[src/rtl/round_key_reader_pkg.sv]
// Shared AES-128 key-schedule sizes, reader state encoding and round-sequencing helpers.
package round_key_reader_pkg;

    localparam int NK    = 4;
    localparam int NR    = 10;
    localparam int KEY_S = 32 * NK;

    typedef logic [3:0] round_t;

    localparam round_t NR_ROUND = round_t'(NR);

    typedef enum logic {
        ST_IDLE   = 1'b0,
        ST_STREAM = 1'b1
    } rk_state_t;

    function automatic round_t first_round(input logic decrypt);
        return decrypt ? NR_ROUND : round_t'(0);
    endfunction

    function automatic round_t last_round(input logic decrypt);
        return decrypt ? round_t'(0) : NR_ROUND;
    endfunction

    function automatic round_t next_round(input round_t r, input logic decrypt);
        return decrypt ? r - round_t'(1) : r + round_t'(1);
    endfunction

endpackage

[src/rtl/round_key_ram.sv]
// Round-key storage: one write port, one registered read port.
// Latency: read data one cycle after re; backpressure: none, the read register holds while re=0.
// Out-of-range write addresses are dropped.
module round_key_ram
    import round_key_reader_pkg::*;
#(
    parameter int WIDTH = KEY_S,
    parameter int DEPTH = NR + 1,
    parameter int AW    = 4
) (
    input  logic             clk,
    input  logic             reset,
    input  logic             we,
    input  logic [AW-1:0]    waddr,
    input  logic [WIDTH-1:0] wdata,
    input  logic             re,
    input  logic [AW-1:0]    raddr,
    output logic [WIDTH-1:0] rdata
);

    localparam logic [AW-1:0] LAST_ADDR = AW'(DEPTH - 1);

    logic [WIDTH-1:0] mem [DEPTH];

    // Array itself is never reset so it can map onto distributed RAM.
    always_ff @(posedge clk) begin
        if (we && (waddr <= LAST_ADDR)) begin
            mem[waddr] <= wdata;
        end
    end

    always_ff @(posedge clk) begin
        if (reset) begin
            rdata <= '0;
        end else if (re) begin
            rdata <= mem[raddr];
        end
    end

endmodule

[src/rtl/round_key_reader.sv]
// Stores a key schedule and streams it out in round order, forward or reverse.
// Latency: first key one cycle after an accepted start, then one key per accepted transfer.
// Backpressure: rk_ready low holds the offered key; generator writes are never stalled.
module round_key_reader
    import round_key_reader_pkg::*;
(
    input  logic             clk,
    input  logic             reset,
    input  logic             w_e,
    input  logic [3:0]       round_key_addr,
    input  logic [KEY_S-1:0] round_key,
    input  logic             key_done,
    input  logic             start,
    input  logic             decrypt,
    input  logic             rk_ready,
    output logic             rk_valid,
    output logic [KEY_S-1:0] rk_data,
    output logic [3:0]       rk_round,
    output logic             rk_last,
    output logic             keys_valid,
    output logic             busy,
    output logic             aborted
);

    rk_state_t state;
    logic      dir;
    logic      wr0;
    logic      load_first;
    logic      advance;
    logic      rd_en;
    round_t    rd_addr;
    round_t    nxt;

    assign wr0 = w_e && (round_key_addr == 4'd0);
    assign nxt = next_round(rk_round, dir);

    // Prefetch the next key into the read register exactly when the FSM moves on,
    // so rk_data is the RAM output and stays put while stalled.
    assign load_first = (state == ST_IDLE) && start && keys_valid;
    assign advance    = (state == ST_STREAM) && !wr0 && rk_valid && rk_ready && !rk_last;
    assign rd_en      = load_first || advance;
    assign rd_addr    = load_first ? first_round(decrypt) : nxt;

    assign busy = (state == ST_STREAM);

    round_key_ram u_ram (
        .clk   (clk),
        .reset (reset),
        .we    (w_e),
        .waddr (round_key_addr),
        .wdata (round_key),
        .re    (rd_en),
        .raddr (rd_addr),
        .rdata (rk_data)
    );

    always_ff @(posedge clk) begin
        if (reset) begin
            state      <= ST_IDLE;
            rk_valid   <= 1'b0;
            rk_last    <= 1'b0;
            rk_round   <= '0;
            keys_valid <= 1'b0;
            aborted    <= 1'b0;
            dir        <= 1'b0;
        end else begin
            aborted <= 1'b0;

            if (wr0) begin
                keys_valid <= 1'b0;
            end else if (key_done) begin
                keys_valid <= 1'b1;
            end

            case (state)
                ST_IDLE: begin
                    if (start && keys_valid) begin
                        state    <= ST_STREAM;
                        rk_valid <= 1'b1;
                        rk_round <= first_round(decrypt);
                        rk_last  <= 1'b0;
                        dir      <= decrypt;
                    end
                end
                ST_STREAM: begin
                    // A new schedule overwriting round 0 invalidates the stream in flight.
                    if (wr0) begin
                        state    <= ST_IDLE;
                        rk_valid <= 1'b0;
                        rk_last  <= 1'b0;
                        aborted  <= 1'b1;
                    end else if (rk_valid && rk_ready) begin
                        if (rk_last) begin
                            state    <= ST_IDLE;
                            rk_valid <= 1'b0;
                            rk_last  <= 1'b0;
                        end else begin
                            rk_round <= nxt;
                            rk_last  <= (nxt == last_round(dir));
                        end
                    end
                end
                default: begin
                    state    <= ST_IDLE;
                    rk_valid <= 1'b0;
                    rk_last  <= 1'b0;
                end
            endcase
        end
    end

endmodule

[config.mk]
export PLATFORM = ihp-sg13g2
export DESIGN_NAME = round_key_reader
export DESIGN_NICKNAME = d
export VERILOG_FILES = /design/src/rtl/round_key_reader_pkg.sv /design/src/rtl/round_key_ram.sv /design/src/rtl/round_key_reader.sv
export SDC_FILE = /design/constraint.sdc
export NUM_CORES = 2
export LEC_CHECK = 0
export BUFFER_PORTS_ARGS = -buffer_cell sg13g2_buf_4
export CAP_MARGIN = 20
export CORE_UTILIZATION = 54
export DETAILED_ROUTE_END_ITERATION = 6
export MAX_ROUTING_LAYER = Metal4
export PLACE_DENSITY = 0.76
export SETUP_SLACK_MARGIN = 0.02
export SKIP_LAST_GASP = 1
export SYNTH_ARGS = -nofsm -noshare
export SYNTH_HDL_FRONTEND = slang
export SYNTH_SLANG_ARGS = --single-unit
[constraint.sdc]
create_clock -name clk -period 4.93 [get_ports clk]
set_clock_uncertainty 0.2 [all_clocks]
set_input_delay 0.986 -clock clk [delete_from_list [all_inputs] [get_ports clk]]
set_output_delay 0.986 -clock clk [all_outputs]
set_load 0.01 [all_outputs]
======== Word-level counts from Yosys, hierarchy flattened ========
Memories as Yosys holds them, arrays and structs flattened. A register that Yosys moved wholly into a read port is not among the register bits.
Index checks and enable logic that the tools add are counted.
word-level totals
  flip-flop bits (word level) ............. 10
  bits in writable memories ............... 1,408
  output and inout port bits .............. 137
  word-level logic and storage cells ...... 66
  memories kept ........................... 1
memory list
  name       depth  width  rd ports  clocked after Yosys merged registers in  wr ports  line                 RTL
  u_ram.mem  11     128    1         1                                        1         round_key_ram.sv:23  logic [WIDTH-1:0] mem [DEPTH];
cells by class
  add/sub/neg operators ................... 2
  magnitude comparators ................... 1
  equal/unequal tests ..................... 7
  mux-type cells .......................... 27
  bitwise gates (word level) .............. 1
  reduce and logical (&&, ||, !) cells .... 20
operators by type and width
  kind                   number
  $mux W4                8
  $mux W1                15
  $logic_and A1 B1 Y1    10
  $pmux W4 S2            1
  $pmux W1 S2            3
  $add A4 B1 Y4 const B  1
  $eq A4 B4 Y1           1
  $le A4 B4 Y1 const B   1
  $logic_not A4 Y1       1
  $ne A2 B1 Y1 const B   2
  $ne A2 B2 Y1 const B   2
  $reduce_and A2 Y1      2
  $reduce_and A4 Y1      1
  $reduce_or A2 Y1       2
  $sub A4 B1 Y4 const B  1
  $ne A3 B1 Y1 const B   1
  $ne A3 B2 Y1 const B   1
  $reduce_and A3 Y1      1
  $logic_not A1 Y1       2
  $logic_or A1 B1 Y1     1
  $not A1 Y1             1

======== Longest topological paths before layout ========
  depth in word-level cells ............... 8
  depth in mapped cells ................... 12
  depth with buffers taken out ............ 6

======== Cells and area by module ========
A second synthesis with hierarchy kept.
unflattened totals
  cell total of the unflattened synthesis .. 5,768
  area total of the unflattened synthesis .. 132,624.1 µm²
by module, submodules not included
  module            times used  cells an instance  area an instance (µm²)
  round_key_ram     1           5,697              131,555.5
  round_key_reader  1           71                 1,068.6

======== Worst setup path before layout ========
OpenSTA, ideal clock, no wires.
  path kind ............................... input port to flip-flop
  start ................................... in start
  end ..................................... reg u_ram.rdata[0] (read register of u_ram.mem)
  library setup time ...................... 0.138 ns
  arrival time ............................ 1.968 ns
  slack ................................... 2.624 ns
  stages .................................. 11
  path buffers ............................ 5
  path through ............................ nand3b_1 buf_4 nand2b_1 mux2_1 buf_4 o21ai_1 buf_8 buf_16 buf_8 a22oi_1 a221oi_1
between the ends
  longest elaborated chain between the ends .. 3
  elaborated cells between the ends (all ways) .. 4
  classes of those cells .................. 1 x mux; 3 x reduce/logical
RTL lines
  item                                                  line                                            RTL
  from (decl)                                           round_key_reader.sv:13                          input logic start,
  $logic_and A1 B1 Y1 * (2 in series)                   round_key_reader.sv:39                          assign load_first = (state == ST_IDLE) && start && keys_valid;
  $mux W4 / $logic_or A1 B1 Y1 (equally long branches)  round_key_reader.sv:42, round_key_reader.sv:41
  to (decl)                                             round_key_ram.sv:18                             output logic [WIDTH-1:0] rdata
Mark *: on every way between the ends. The rest lies on a longest branch, timed or not.
A chain may end at the register's enable or synchronous reset.

======== Final worst setup path ========
  start ................................... reg dir
  end ..................................... reg u_ram.rdata[13] (read register of u_ram.mem)
between the ends
  longest elaborated chain between the ends .. 2
RTL lines
  item                    line                        RTL
  from (decl)             round_key_reader.sv:26      logic dir;
  from (signal assigned)  round_key_reader.sv:82      dir <= decrypt;
  $mux W4                 round_key_reader_pkg.sv:26  return decrypt ? r - round_t'(1) : r + round_t'(1);
  $mux W4                 round_key_reader.sv:42      assign rd_addr = load_first ? first_round(decrypt) : nxt;
Every way passes these cells.

==> impl_metrics.json <==
{
  "post-cts-setup-buffers": 0,
  "ctsResizeCount": 0,
  "synth_area_um2": 141000,
  "drtIter0Drc": 3612,
  "synth_flop_cell": "dfrbpq_1",
  "drv_fanout": 1,
  "cts_made_buffers": 243,
  "setup_viol": 0,
  "clkTransAtPathRegs_ns": 0.02,
  "total_power_w": 0.0375,
  "synth_comb_area_leader": "compound AO/OA/AOI/OAI gates",
  "grt.total_usage_pct": 16.8,
  "vias": 60400,
  "violations": "max-fanout violations",
  "cp.required_ns": 5.03,
  "stdcell_area_um2": 167000,
  "rsz0062_at_grt": "false",
  "cts.hold.buffers_added": 0,
  "finalCritPeriodShare_pct": 69.9,
  "io_pins": 276,
  "post_dp_cell_area_um2": 156000,
  "synth_simple_gate_area_share_pct": 8.35,
  "drv_slew": 0,
  "htreeDepth": 5,
  "ys_top_cells_by_area": "dfrbpq_1 (54%), mux2_1 (13%), o21ai_1 (6.6%)",
  "drive_above_1_share_pct": 5.74,
  "max_freq_ghz": 0.290,
  "worst_pin_slew_ns": 1.31,
  "synth_most_common_cell": "dfrbpq_1",
  "vias_per_cell": 5.83,
  "clock_tree.root_cell": "buf_16",
  "core_um2": 261000,
  "antenna_found_initial": 0,
  "path_class": "flop to flop",
  "grt.overflow.total": 0,
  "seq_area_frac_synth_pct": 53.5,
  "synth-xor-area-share_pct": 0.0513,
  "startpoint_type": "flop",
  "gp_congestion": 0.623,
  "status": "finished, violations left",
  "cp.arrival_ns": 3.55,
  "die_y_um": 547,
  "synth-warning-count": 1,
  "firstDrtPassIters": 5,
  "tritoncts": "built",
  "hold_viol": 0,
  "max_cap_viol_count": 0,
  "final.setup.tns_ns": 0,
  "hp-class": "flop to flop",
  "whs_ns": 0.0978,
  "dp_hpwl_um": 223000,
  "synth-compound-area-share_pct": 14.6,
  "drt_wl_total_um": 288000,
  "io_buffer_count": 275,
  "end_kind": "flop",
  "rows": 135,
  "vdd_drop_max_v": 0.0138,
  "drc": 0,
  "clock_path_buffers": 4,
  "wl_per_cell_um": 27.8,
  "yosys_register_bits": 1546,
  "final_util_pct": 64.1,
  "ys_top_cells_by_count": "dfrbpq_1 (1,546), inv_1 (1,149), mux2_1 (1,032)",
  "cts_sinks": 1546,
  "syn_inst": 8045,
  "grt_max_degree": 17,
  "start_util_pct": 54.2,
  "clock_latency_ns": 0.45,
  "nWellTaps": 0,
  "leakage_nw": 6900,
  "synthDistinctLibCells": 30,
  "fin_crit_ns": 3.44,
  "grt_pass1_vias": 62100,
  "grt_pass1_wl_um": 442000,
  "antenna_left": 0,
  "powerDensity_nw_per_um2": 224,
  "slew_headroom_pct": 47.9,
  "layout-area-overhead-vs-synth_pct": 18.3,
  "antenna_cells": 0,
  "crit_fanout": 8,
  "synth_top_area_share_pct": 53.5,
  "dieWidth_um": 547,
  "design.die.area_um2": 299000,
  "yosys.area.top_type": "dfrbpq_1",
  "nets": 10500,
  "synthMuxAreaShare_pct": 13.2,
  "syn_area_per_cell_um2": 17.6
}
## where the power goes
part	internal (W)	switching [W]
Combinational	0.00249	0.00280
Clock	0.00726	0.00378
Sequential	0.0205	0.000706
Total	0.0302	0.00728
## registers in the layout, summed over array words and instances (netlist names)
| name | count |
|---|---|
| keys_valid | 1 |
| busy | 1 |
| rk_valid | 1 |
| u_ram.rdata | 128 |
| aborted | 1 |
| rk_round | 4 |
| rk_last | 1 |
| u_ram.mem | 1408 |
| dir | 1 |
## final timing paths
kind / from / end / slack, ns / cells past startpoint
max: dir / u_ram.rdata[13] / 1.49 / 12
min reg2reg: u_ram.mem[5][5] / u_ram.mem[5][5] / 0.1 / 2
min: u_ram.mem[5][5] / u_ram.mem[5][5] / 0.1 / 2
max reg2reg: dir / u_ram.rdata[13] / 1.49 / 12
## layout by cell type, fill, tap and decap left out, types with 9 or more instances in the layout
master	count
inv_1	1149
buf_16	246
a21oi_1	267
buf_1	944
tiehi	1546
o21ai_1	1026
buf_8	9
a22oi_1	135
nand2_1	1030
mux2_1	1032
buf_4	285
buf_2	52
nor2_1	524
dfrbpq_1	1546
nand2b_1	11
nor2b_1	11
a221oi_1	511
## per-stage QoR
| step | instances | worst slack [ns] |
|---|---|---|
| 2_1_floorplan | 9590 | 2.62 |
| 3_3_place_gp | 10100 | 1.19 |
| 3_5_place_dp | 10100 | 1.13 |
| 4_1_cts | 10400 | 1.54 |
| 5_1_grt | 10400 | 1.33 |
| 6_report | 10400 | 1.49 |
## per-layer routing
layer   track usage [%]  wire length (µm)  up-vias
Metal5                -                 0        -
Metal4            0.291             10500        0
Metal3             20.3            132000     1699
Metal2             28.9            146000    27400
Metal1                -                 -    31300
## final cells by class
type | count | area, µm²
clock buffers | 246 | 11200
fillers | 12600 | 93600
inverters | 1149 | 6250
multi-input cells | 4587 | 51200
flip-flops and latches | 1546 | 75700
tie cells | 1546 | 11200
repair buffers | 1290 | 11700
## critical path, stage by stage, from the launching register on
cell	delay, ns
dfrbpq_1	0.29
xnor2_1	0.24
xnor2_1	0.49
buf_8	0.21
buf_2	0.15
buf_1	0.28
buf_1	0.27
buf_1	0.26
buf_1	0.26
mux2_1	0.22
a221oi_1	0.18
a221oi_1	0.12
a221oi_1	0.13
## cells by family (layout without fill, tap and decap cells)
logic type,Yosys count,after routing
muxes,1032,1032
and+or+nand+nor,1610,1610
AOI/OAI and AO/OA,1940,1940
buffers and inverters,1911,2685
DFF,1546,1546
other,1,1546
xor gates and xnor gates,5,5
No activity file was read; power rests on OpenSTA's default activity.
